$ cat config.mk
export PLATFORM = ihp-sg13g2
export DESIGN_NAME = hazard_unit
export DESIGN_NICKNAME = d
export VERILOG_FILES = /design/src/rtl/hazard_unit_pkg.sv /design/src/rtl/hz_stage_rec.sv /design/src/rtl/hazard_unit.sv
export SDC_FILE = /design/constraint.sdc
export NUM_CORES = 1
export LEC_CHECK = 0
export BUFFER_PORTS_ARGS = -buffer_cell sg13g2_buf_2
export CAP_MARGIN = 15
export CORE_ASPECT_RATIO = 0.75
export CORE_MARGIN = 20
export CORE_UTILIZATION = 59
export CTS_CLUSTER_SIZE = 6
export DETAILED_ROUTE_END_ITERATION = 16
export MAX_ROUTING_LAYER = Metal4
export PLACE_DENSITY = 0.82
export SYNTH_ARGS = -nofsm -noshare
export SYNTH_HDL_FRONTEND = slang
export SYNTH_HIERARCHICAL = 1
export SYNTH_SLANG_ARGS = --single-unit
$ cat constraint.sdc
create_clock -name clk -period 1.41 [get_ports clk]
set_input_delay 0.282 -clock clk [delete_from_list [all_inputs] [get_ports clk]]
set_output_delay 0.282 -clock clk [all_outputs]
set_load 0.05 [all_outputs]
$ cat src/rtl/hazard_unit_pkg.sv
// Shared pipeline-control constants for the MIPS hazard logic: sentinel codes
// from the decoder and the forward-mux select encoding.
package cpu_defs;

  localparam logic [3:0] TUSE_NONE = 4'd15;
  localparam logic [3:0] TNEW_NONE = 4'd15;
  localparam int         TNEW_MAX  = 3;

  typedef enum logic [1:0] {
    FWD_NONE = 2'd0,
    FWD_E    = 2'd1,
    FWD_M    = 2'd2,
    FWD_W    = 2'd3
  } fwd_sel_e;

endpackage

$ cat src/rtl/hz_stage_rec.sv
// Shadow record of one pipeline stage {a3, tnew, rs, rt}; tnew counts down as
// the instruction advances and a bubble loads an empty record.
module hz_stage_rec
  import cpu_defs::*;
#(
  parameter int REG_AW = 5,
  parameter int IN_W   = 2
) (
  input  logic              clk,
  input  logic              reset,
  input  logic              bubble_i,
  input  logic [REG_AW-1:0] a3_i,
  input  logic [IN_W-1:0]   tnew_i,
  input  logic [REG_AW-1:0] rs_i,
  input  logic [REG_AW-1:0] rt_i,
  output logic [REG_AW-1:0] a3_o,
  output logic [1:0]        tnew_o,
  output logic [REG_AW-1:0] rs_o,
  output logic [REG_AW-1:0] rt_o
);

  logic [REG_AW-1:0] a3_q, a3_d;
  logic [REG_AW-1:0] rs_q, rs_d;
  logic [REG_AW-1:0] rt_q, rt_d;
  logic [1:0]        tnew_q, tnew_d;
  logic [1:0]        tnewLoad;
  logic [IN_W-1:0]   tnewDec;

  assign tnewDec = (tnew_i == '0) ? '0 : tnew_i - IN_W'(1);

  // Wide decoder codes are clamped so the record fits in two bits.
  if (IN_W > 2) begin : gClamp
    assign tnewLoad = (tnewDec > IN_W'(TNEW_MAX)) ? 2'(TNEW_MAX) : tnewDec[1:0];
  end else begin : gDirect
    assign tnewLoad = tnewDec[1:0];
  end

  always_comb begin
    a3_d   = a3_i;
    tnew_d = tnewLoad;
    rs_d   = rs_i;
    rt_d   = rt_i;
    if (bubble_i) begin
      a3_d   = '0;
      tnew_d = 2'd0;
      rs_d   = '0;
      rt_d   = '0;
    end
  end

  always_ff @(posedge clk) begin
    if (reset) begin
      a3_q   <= '0;
      tnew_q <= 2'd0;
      rs_q   <= '0;
      rt_q   <= '0;
    end else begin
      a3_q   <= a3_d;
      tnew_q <= tnew_d;
      rs_q   <= rs_d;
      rt_q   <= rt_d;
    end
  end

  assign a3_o   = a3_q;
  assign tnew_o = tnew_q;
  assign rs_o   = rs_q;
  assign rt_o   = rt_q;

endmodule

$ cat src/rtl/hazard_unit.sv
// Stall and forwarding controller for the 5-stage MIPS pipeline, driven by the
// decoder's Tuse/Tnew codes and shadow records of the E, M and W stages.
module hazard_unit
  import cpu_defs::*;
#(
  parameter int REG_AW = 5,
  parameter int T_W    = 4
) (
  input  logic              clk,
  input  logic              reset,
  input  logic [REG_AW-1:0] d_rs,
  input  logic [REG_AW-1:0] d_rt,
  input  logic [REG_AW-1:0] d_a3,
  input  logic [T_W-1:0]    d_tuse_rs,
  input  logic [T_W-1:0]    d_tuse_rt,
  input  logic [T_W-1:0]    d_tnew,
  output logic              stall,
  output logic [1:0]        fwd_d_rs,
  output logic [1:0]        fwd_d_rt,
  output logic [1:0]        fwd_e_rs,
  output logic [1:0]        fwd_e_rt,
  output logic [1:0]        fwd_m_rt
);

  logic [REG_AW-1:0] eA3, mA3, wA3;
  logic [REG_AW-1:0] eRs, eRt, mRs, mRt, wRs, wRt;
  logic [1:0]        eTnew, mTnew, wTnew;
  logic              dKill;
  logic [REG_AW-1:0] dA3Eff;
  logic [T_W-1:0]    dTnewEff;
  logic              unusedWOps;

  function automatic logic regHit(input logic [REG_AW-1:0] src,
                                  input logic [REG_AW-1:0] dst);
    return (src != '0) && (src == dst);
  endfunction

  function automatic logic needsStall(input logic hit, input logic [1:0] tnew,
                                      input logic [T_W-1:0] tuse);
    return hit && (tuse != T_W'(TUSE_NONE)) && (T_W'(tnew) > tuse);
  endfunction

  // Nearest matching stage wins; it forwards only once its result is ready.
  function automatic logic [1:0] pickFwd(input logic hitE, input logic hitM,
                                         input logic hitW, input logic [1:0] tnE,
                                         input logic [1:0] tnM, input logic [1:0] tnW);
    logic [1:0] sel;
    sel = FWD_NONE;
    if (hitE)      sel = (tnE == 2'd0) ? FWD_E : FWD_NONE;
    else if (hitM) sel = (tnM == 2'd0) ? FWD_M : FWD_NONE;
    else if (hitW) sel = (tnW == 2'd0) ? FWD_W : FWD_NONE;
    return sel;
  endfunction

  assign dKill    = (d_tnew == T_W'(TNEW_NONE));
  assign dA3Eff   = dKill ? '0 : d_a3;
  assign dTnewEff = dKill ? '0 : d_tnew;

  hz_stage_rec #(.REG_AW(REG_AW), .IN_W(T_W)) uRecE (
    .clk(clk), .reset(reset), .bubble_i(stall),
    .a3_i(dA3Eff), .tnew_i(dTnewEff), .rs_i(d_rs), .rt_i(d_rt),
    .a3_o(eA3), .tnew_o(eTnew), .rs_o(eRs), .rt_o(eRt)
  );

  hz_stage_rec #(.REG_AW(REG_AW), .IN_W(2)) uRecM (
    .clk(clk), .reset(reset), .bubble_i(1'b0),
    .a3_i(eA3), .tnew_i(eTnew), .rs_i(eRs), .rt_i(eRt),
    .a3_o(mA3), .tnew_o(mTnew), .rs_o(mRs), .rt_o(mRt)
  );

  hz_stage_rec #(.REG_AW(REG_AW), .IN_W(2)) uRecW (
    .clk(clk), .reset(reset), .bubble_i(1'b0),
    .a3_i(mA3), .tnew_i(mTnew), .rs_i(mRs), .rt_i(mRt),
    .a3_o(wA3), .tnew_o(wTnew), .rs_o(wRs), .rt_o(wRt)
  );

  // W's operand fields complete the record but nothing downstream reads them.
  assign unusedWOps = ^{wRs, wRt};

  assign stall = needsStall(regHit(d_rs, eA3), eTnew, d_tuse_rs)
               | needsStall(regHit(d_rs, mA3), mTnew, d_tuse_rs)
               | needsStall(regHit(d_rt, eA3), eTnew, d_tuse_rt)
               | needsStall(regHit(d_rt, mA3), mTnew, d_tuse_rt);

  assign fwd_d_rs = pickFwd(regHit(d_rs, eA3), regHit(d_rs, mA3), regHit(d_rs, wA3),
                            eTnew, mTnew, wTnew);
  assign fwd_d_rt = pickFwd(regHit(d_rt, eA3), regHit(d_rt, mA3), regHit(d_rt, wA3),
                            eTnew, mTnew, wTnew);
  assign fwd_e_rs = pickFwd(1'b0, regHit(eRs, mA3), regHit(eRs, wA3),
                            eTnew, mTnew, wTnew);
  assign fwd_e_rt = pickFwd(1'b0, regHit(eRt, mA3), regHit(eRt, wA3),
                            eTnew, mTnew, wTnew);
  assign fwd_m_rt = pickFwd(1'b0, 1'b0, regHit(mRt, wA3),
                            eTnew, mTnew, wTnew);

endmodule

=== Yosys cells after proc, flatten, opt, wreduce, memory -nomap -nowiden ===
Index checks and enable logic that the tools add are counted.
W data, S select, Z words.

* Mux-type cells: 17
* Equal/unequal tests: 14
* $add $sub $neg: 3
* Reductions and logical operators: 32
* $lt $le $gt $ge: 5
* Bitwise operators: 3

{| class="wikitable"
|+ Operators by type and width
! cell !! number
|-
| $eq A5 B5 Y1 || 11
|-
| $mux W2 || 14
|-
| $reduce_bool A5 Y1 || 5
|-
| $logic_and A1 B1 Y1 || 19
|-
| $gt A2 B4 Y1 || 4
|-
| $mux W4 || 2
|-
| $ne A4 B4 Y1 const B || 2
|-
| $logic_not A2 Y1 || 3
|-
| $reduce_or A2 Y1 || 3
|-
| $eq A4 B4 Y1 const B || 1
|-
| $gt A4 B2 Y1 const B || 1
|-
| $logic_not A4 Y1 || 1
|-
| $sub A2 B1 Y2 const B || 2
|-
| $sub A4 B1 Y4 const B || 1
|-
| $or A1 B1 Y1 || 3
|-
| $reduce_or A3 Y1 || 1
|-
| $mux W1 || 1
|}

* Register bits: 36
* Word-level logic and storage cells: 83
* Input bits: 29
* Output and inout bits: 11

=== Longest topological paths before layout ===
Gate-level depths: netlist (run 1).

* Depth after elaboration: 8
* Gate-level depth with buffers: 8
* Mapped depth without buffers: 7

=== Modules after synthesis ===
The synthesis (run 1) kept the hierarchy.

{| class="wikitable"
|+ By module, submodules not included
! module !! times used !! cells an instance !! area each (um^2) !! seq. area each (um^2)
|-
| hz_stage_rec at uRecM ... || 2 || 38 || 1039.7 || 832.8
|-
| hazard_unit || 1 || 146 || 1687.4 || 0.0
|-
| hz_stage_rec at uRecE || 1 || 41 || 1063.2 || 832.8
|}

=== Least setup slack after synthesis (run 1) ===
Ideal clock, no wire load.

* Path type: in2reg
* Start: input port d_rt[4]
* End: register uRecE.a3_q[0], in the netlist uRecE/a3_o[0]
* Arrival: 1693 ps
* Buffers on the path: 1
* Setup slack: -399 ps
* Data required time: 1294 ps
* Cell stages on the path: 8
* Setup time: 116 ps
* Cells stage by stage: or2_1 > nor4_1 > nor4_2 > nand3_1 > nand4_1 > nor2_2 > buf_8 > and2_1

* Cells in the longest elaborated chain, start to end: 7
* Elaborated cells on any way between the ends: 12
* Those cells by class: eq/ne: 2; bitwise: 2; reduce/logical: 8

{| class="wikitable"
|+ Ends and longest elaborated chain
! item !! line !! source
|-
| from (decl) || hazard_unit.sv:12 || <nowiki>input logic [REG_AW-1:0] d_rt,</nowiki>
|-
| $eq A5 B5 Y1 / $reduce_bool A5 Y1 (equally long branches) || hazard_unit.sv:35 || <nowiki>return (src != '0) && (src == dst);</nowiki>
|-
| $logic_and A1 B1 Y1 || hazard_unit.sv:35 ||
|-
| $logic_and A1 B1 Y1 (2 in a row) || hazard_unit.sv:40 || <nowiki>return hit && (tuse != T_W'(TUSE_NONE)) && (T_W'(tnew) > tuse);</nowiki>
|-
| $or A1 B1 Y1 || hazard_unit.sv:82 || <nowiki>| needsStall(regHit(d_rt, eA3), eTnew, d_tuse_rt)</nowiki>
|-
| $or A1 B1 Y1 (*) || hazard_unit.sv:83 || <nowiki>| needsStall(regHit(d_rt, mA3), mTnew, d_tuse_rt);</nowiki>
|-
| named net stall || hazard_unit.sv:17 || <nowiki>output logic stall,</nowiki>
|-
| $reduce_or A3 Y1 (no source line) (*) || -- ||
|-
| to (signal assigned) || hz_stage_rec.sv:53 || <nowiki>a3_q <= '0;</nowiki>
|-
| to (signal assigned) || hz_stage_rec.sv:58 || <nowiki>a3_q <= a3_d;</nowiki>
|-
| to (decl) || hz_stage_rec.sv:22 || <nowiki>logic [REG_AW-1:0] a3_q, a3_d;</nowiki>
|}

Mark *: on every way through the listed nets, which the timed path passes. The rest lies on a longest branch.
A chain may end at the register's enable or synchronous reset.

=== Worst setup path in the final report (run 1) ===
* Start: register uRecW.a3_q[0], in the netlist uRecW/a3_o[0]
* End: output port fwd_d_rt[0]

* Cells in the longest elaborated chain, start to end: 5

{| class="wikitable"
|+ Ends and longest elaborated chain
! item !! line !! source
|-
| from (decl) || hz_stage_rec.sv:22 ||
|-
| from (signal assigned) || hz_stage_rec.sv:53 ||
|-
| from (signal assigned) || hz_stage_rec.sv:58 ||
|-
| $eq A5 B5 Y1 || hazard_unit.sv:35 ||
|-
| $logic_and A1 B1 Y1 || hazard_unit.sv:35 ||
|-
| $mux W2 || hazard_unit.sv:51 || <nowiki>else if (hitW) sel = (tnW == 2'd0) ? FWD_W : FWD_NONE;</nowiki>
|-
| $mux W2 || hazard_unit.sv:50 || <nowiki>else if (hitM) sel = (tnM == 2'd0) ? FWD_M : FWD_NONE;</nowiki>
|-
| $mux W2 || hazard_unit.sv:49 || <nowiki>if (hitE) sel = (tnE == 2'd0) ? FWD_E : FWD_NONE;</nowiki>
|-
| to (decl) || hazard_unit.sv:19 || <nowiki>output logic [1:0] fwd_d_rt,</nowiki>
|}

No other way between the ends.

==> flow_summary.toml, run 1 <==
[drt]
drc = 0
drt_iter0_drc = 118
drt-total-wl_mm = 8.76
vias = 1941
drt-pass1-iter-count = 4
viasPerCell = 5.29
ant_nets = 0
detail_route.wl_per_cell_um = 23.9

[worst_setup_path]
max_stage_delay_ps = 240
crit_path_end_kind = "output port"
start_kind = "flop"
critPathArrivalTime_ps = 1260
slowest_stage = "dfrbpq_2"
required_ps = 1130
cp_cell_sequence = "buf_8, xnor2_1, nand4_1, or4_1, o21ai_1, buf_4"
path_max_fanout = 3
path_class = "reg2out"

[power_and_ir_drop]
ir_drop_v = 0.00316
intPower_mw = 1.87
power_mw = 2.32
p_leak_nw = 108
netSwitchingFraction = 0.196
seq_power_share = 0.628
clkPwrFrac = 0.223
p_per_area_mw_per_mm2 = 427
switching_power_mw = 0.456
power_frac_comb = 0.149

[floorplan]
die-area_mm2 = 0.0149
start_util = 0.618
num_tap_cells = 0
fp.coreArea_mm2 = 0.00640
die_w_um = 135
num_rows = 18
io-pin-count = 40
die_h_um = 111

[timing]
clock_skew_ps = 6.33
slew_viol_final = 0
drv_fanout = 0
post-route-period-util = 1.09
whs_ps = 230
rsz0062_at_grt = "true"
final.setup.worst_slack_ps = -128
setup_viol_count_final = 11
finalHoldViolCount = 0
worstMarginPinSlew_ps = 257
max_freq_mhz = 650
relSlewSlack = 0.898
period_needed_ps = 1540

[grt]
grt.total_usage = 0.112
overflow = 0
grt_max_degree = 9
grt_pass1_vias = 2041
grt_antenna_before_repair = 0
grt_pass1_wl_mm = 13.0

[cts]
hold_buffers = 0
cts_buffers = 9
root_buffer = "buf_4"
clock_latency_ps = 230
h-tree-depth = 3
cts_tree = "done"
cts_num_sinks = 36
clockBufferDepth = 2
path_clk_slew_ps = 40

[place]
io_buffer_count = 39
place_congestion = 0.645
place_area_mm2 = 0.00479
hpwlAfterDp_mm = 6.42

[finish]
final_area_mm2 = 0.00545
final_layout_size_suffix_gt1_frac = 0.289
nets = 391
num_antenna_cells = 0
mostFrequentLayoutCells = "and2_1, xnor2_1, buf_2"
areaGrowthSynthToFinish_pct = 37.5
final_common_cell = "and2_1"

[status]
outcome = "complete, but fails checks"
violations = "setup timing"

[min_path]
min_path_type = "in2reg"

[logic_synthesis]
post_synth.cell_area_avg_um2 = 17.0
synth_cells = 233
synth_area_mm2 = 0.00396
yosysWarnings = 6

[flow_run]
cap_violations = 0
## metrics by stage
| stage | util | setup TNS, ps | worst slack [ps] | std cells |
|---|---|---|---|---|
| 2_1_floorplan | - | -5240 | -339 | 269 |
| 3_5_place_dp | 0.749 | -1690 | -103 | 337 |
| 6_report | 0.851 | -824 | -128 | 367 |
| 3_3_place_gp | 0.749 | -913 | -71.4 | 337 |
| 4_1_cts | 0.818 | -723 | -111 | 362 |
| 5_1_grt | 0.851 | -2810 | -229 | 367 |
## worst max-delay path: cells and delay by family, from the launching register on
family                    cells  cell delay, ps
and+or+nand+nor               2             350
DFF                           1             240
AOI/OAI and AO/OA             1             110
xor gates and xnor gates      1              80
buffers and inverters         2             260
## final timing paths
path	start	end	slack [ps]	depth (start not counted)
hold reg to reg	uRecE/a3_o[4]	uRecM/a3_o[4]	300	1
hold / removal	d_rs[1]	uRecE/rs_o[1]	230	2
setup reg to reg	uRecM/a3_o[4]	uRecE/a3_o[3]	50	10
setup / recovery	uRecW/a3_o[0]	fwd_d_rt[0]	-130	6
## state kept, by name, indices dropped and copies added, names as in the netlist
name          count
uRecE/tnew_o      2
uRecW/tnew_o      2
uRecM/rt_o        5
uRecM/tnew_o      2
uRecM/a3_o        5
uRecW/a3_o        5
uRecE/rt_o        5
uRecE/rs_o        5
uRecE/a3_o        5
## power groups by stage
stage	logic, mW	clock network, mW	registers [mW]
after floorplan	0.193	0	1.45
after global placement	0.272	0	1.46
after detailed placement	0.281	0	1.46
after CTS	0.322	0.516	1.45
after global routing	0.370	0.564	1.46
final	0.346	0.519	1.46
## layer usage
| layer | wire length [µm] | part of all wire | up-vias | GRT usage |
|---|---|---|---|---|
| Metal3 | 3550 | 0.41 | 64 | 0.123 |
| Metal5 | 0 | 0 | - | - |
| Metal1 | - | - | 1028 | - |
| Metal4 | 564 | 0.064 | 0 | 0.00856 |
| Metal2 | 4640 | 0.53 | 849 | 0.200 |
## area by class of cell
class | count | area, µm²
inverter | 5 | 34.5
multi-input combinational | 182 | 2140
fill | 216 | 956
sequential | 36 | 1800
tie | 40 | 290
clock inverter | 4 | 21.8
timing repair buffer | 88 | 1010
clock buffer | 12 | 152
## timing repair
action | CTS | global route
pin swaps | 10 | 22
setup buffers | 9 | 9
gates resized for setup | 37 | 29
endpoints found under the setup margin | 11 | 25
Note: power is estimated with default switching activity, not from simulation.
==> inputs of run 2 (changes only) <==
--- a/config.mk
+++ b/config.mk
@@ -8,7 +8,7 @@
 export BUFFER_PORTS_ARGS = -buffer_cell sg13g2_buf_2
 export CAP_MARGIN = 15
 export CORE_ASPECT_RATIO = 0.75
-export CORE_MARGIN = 20
+export CORE_MARGIN = 25
 export CORE_UTILIZATION = 59
 export CTS_CLUSTER_SIZE = 6
 export DETAILED_ROUTE_END_ITERATION = 16
==> run 2 against run 1 <==
The run still ends with setup timing unresolved. First-iteration DRC count is 5.9% lower. Clock skew increased by 0.75 ps. Worst setup slack got worse by 70 ps. Final cell count up 0.82%. Total power up 0.40%. Combinational power rose by 2%. Largest power group unchanged. Highest routed layer unchanged.
==> flow_summary.toml, run 2 (same netlist as run 1, synthesis figures left out) <==
[status]
outcome = "complete, but fails checks"
violations = "setup timing"

[grt]
grt.total_usage = 0.0973
grt_pass1_vias = 1976
grt_pass1_wl_mm = 13.3
overflow = 0
grt_max_degree = 9
grt_antenna_before_repair = 0

[drt]
drc = 0
metal4_wirelength_um = 645
detail_route.wl_per_cell_um = 24.6
ant_nets = 0
viasPerCell = 5.40
metal3_length_mm = 3.67
drt-total-wl_mm = 9.12
drt-pass1-iter-count = 4
wl_metal2_mm = 4.80
vias = 1999
drt_iter0_drc = 111

[worst_setup_path]
slowest_stage = "or4_1"
path_max_fanout = 3
crit_path_end_kind = "output port"
start_kind = "flop"
timing.rr.start = "uRecM/a3_o[1]"
critPathArrivalTime_ps = 1330
required_ps = 1130
r2r_cells = 9
max_stage_delay_ps = 260
cp_cell_sequence = "buf_8, xnor2_1, nand4_1, or4_1, buf_1, a21oi_2, buf_8"
rrSetupSlack_ps = 90
path_delay_family = "simple AND/OR/NAND/NOR gates"
r2r-end = "uRecE/rs_o[3]"
path_common_cell = "buf_8"
path_buf_inv = 3
path_class = "reg2out"
path_depth = 7
cp-startpoint = "uRecW/a3_o[3]"

[floorplan]
io-pin-count = 40
start_util = 0.618
num_rows = 18
die_w_um = 145
fp.coreArea_mm2 = 0.00640
die_h_um = 121
die-area_mm2 = 0.0175
num_tap_cells = 0

[place]
hpwlAfterDp_mm = 6.36
place_congestion = 0.608
io_buffer_count = 39
place_area_mm2 = 0.00480
placed_cells = 338

[timing]
finalHoldViolCount = 0
setup-tns-final_ps = -1160
rsz0062_at_grt = "true"
slew_viol_final = 0
drv_fanout = 0
max_freq_mhz = 622
final.setup.worst_slack_ps = -198
setup_viol_count_final = 10
relSlewSlack = 0.895
worstMarginPinSlew_ps = 263
period_needed_ps = 1610
post-route-period-util = 1.14
clock_skew_ps = 7.07
whs_ps = 242

[finish]
nets = 394
multi_input_area_mm2 = 0.00218
final_area_mm2 = 0.00550
seqCellArea_mm2 = 0.00179
final_layout_size_suffix_gt1_frac = 0.286
areaGrowthSynthToFinish_pct = 39.0
mostFrequentLayoutCells = "buf_1, and2_1, xnor2_1"
final_common_cell = "buf_1"
num_antenna_cells = 0
fillers = 206
stdcell_count = 370

[cts]
clock_latency_ps = 230
cts_num_sinks = 36
clockBufferDepth = 2
h-tree-depth = 3
hold_buffers = 0
cts_tree = "done"
cts_buffers = 9
path_clk_slew_ps = 50
root_buffer = "buf_4"

[power_and_ir_drop]
ir_drop_v = 0.00364
power_mw = 2.33
p_leak_nw = 105
p_per_area_mw_per_mm2 = 424

[min_path]
hp-start = "reset"
whs_path_depth = 2
min_path_type = "in2reg"
whs_endpoint = "uRecW/tnew_o[0]"

[flow_run]
cap_violations = 0
==> run 2: metal layers <==
layer,vias up,global-route usage,share of wire
Metal4,0,0.00593,0.071
Metal1,1037,-,-
Metal5,-,-,0
Metal2,867,0.180,0.53
Metal3,95,0.103,0.40
==> run 2: layout make-up <==
class / count / share of cell area
inverters: 5 / 0.00561
repair buffers: 91 / 0.188
flip-flops and latches: 36 / 0.326
tie cells: 40 / 0.0528
clock inverters: 4 / 0.00396
clock buffers: 12 / 0.0277
multi-input cells: 182 / 0.396
==> run 2: repair_timing <==
| item | CTS | global route |
|---|---|---|
| endpoints found under the setup margin | 11 | 24 |
| pin swaps | 9 | 16 |
| resized for setup | 34 | 34 |
| setup buffers | 7 | 10 |
==> run 2: how the worst max path moves through the flow <==
stage,endpoint,slack (ps)
6_report,fwd_d_rt[1],-200
5_1_grt,fwd_d_rt[1],-280
4_1_cts,fwd_d_rs[0],-140
3_5_place_dp,fwd_d_rs[0],-120
3_3_place_gp,stall,-70
2_1_floorplan,uRecE/a3_o[0],-340
==> run 2: worst register-to-register path, stage delays in order (launching register included) <==
cell	delay [ps]
dfrbpq_2	230
xnor2_1	130
nand3_1	130
nor3_2	170
nand3b_1	120
nand4_1	80
buf_2	110
nor2_2	60
buf_8	90
and2_1	80
==> run 2: where the power goes <==
| group | total (mW) | switching (mW) | internal (mW) |
|---|---|---|---|
| Clock | 0.522 | 0.256 | 0.266 |
| Sequential | 1.46 | 0.0336 | 1.42 |
| Combinational | 0.352 | 0.173 | 0.179 |
==> run 2: through the flow <==
stage                util  worst slack (ps)
global placement    0.750             -74.8
CTS                 0.815              -139
finish              0.859              -198
floorplan               -              -339
detailed placement  0.750              -119
global route        0.859              -284
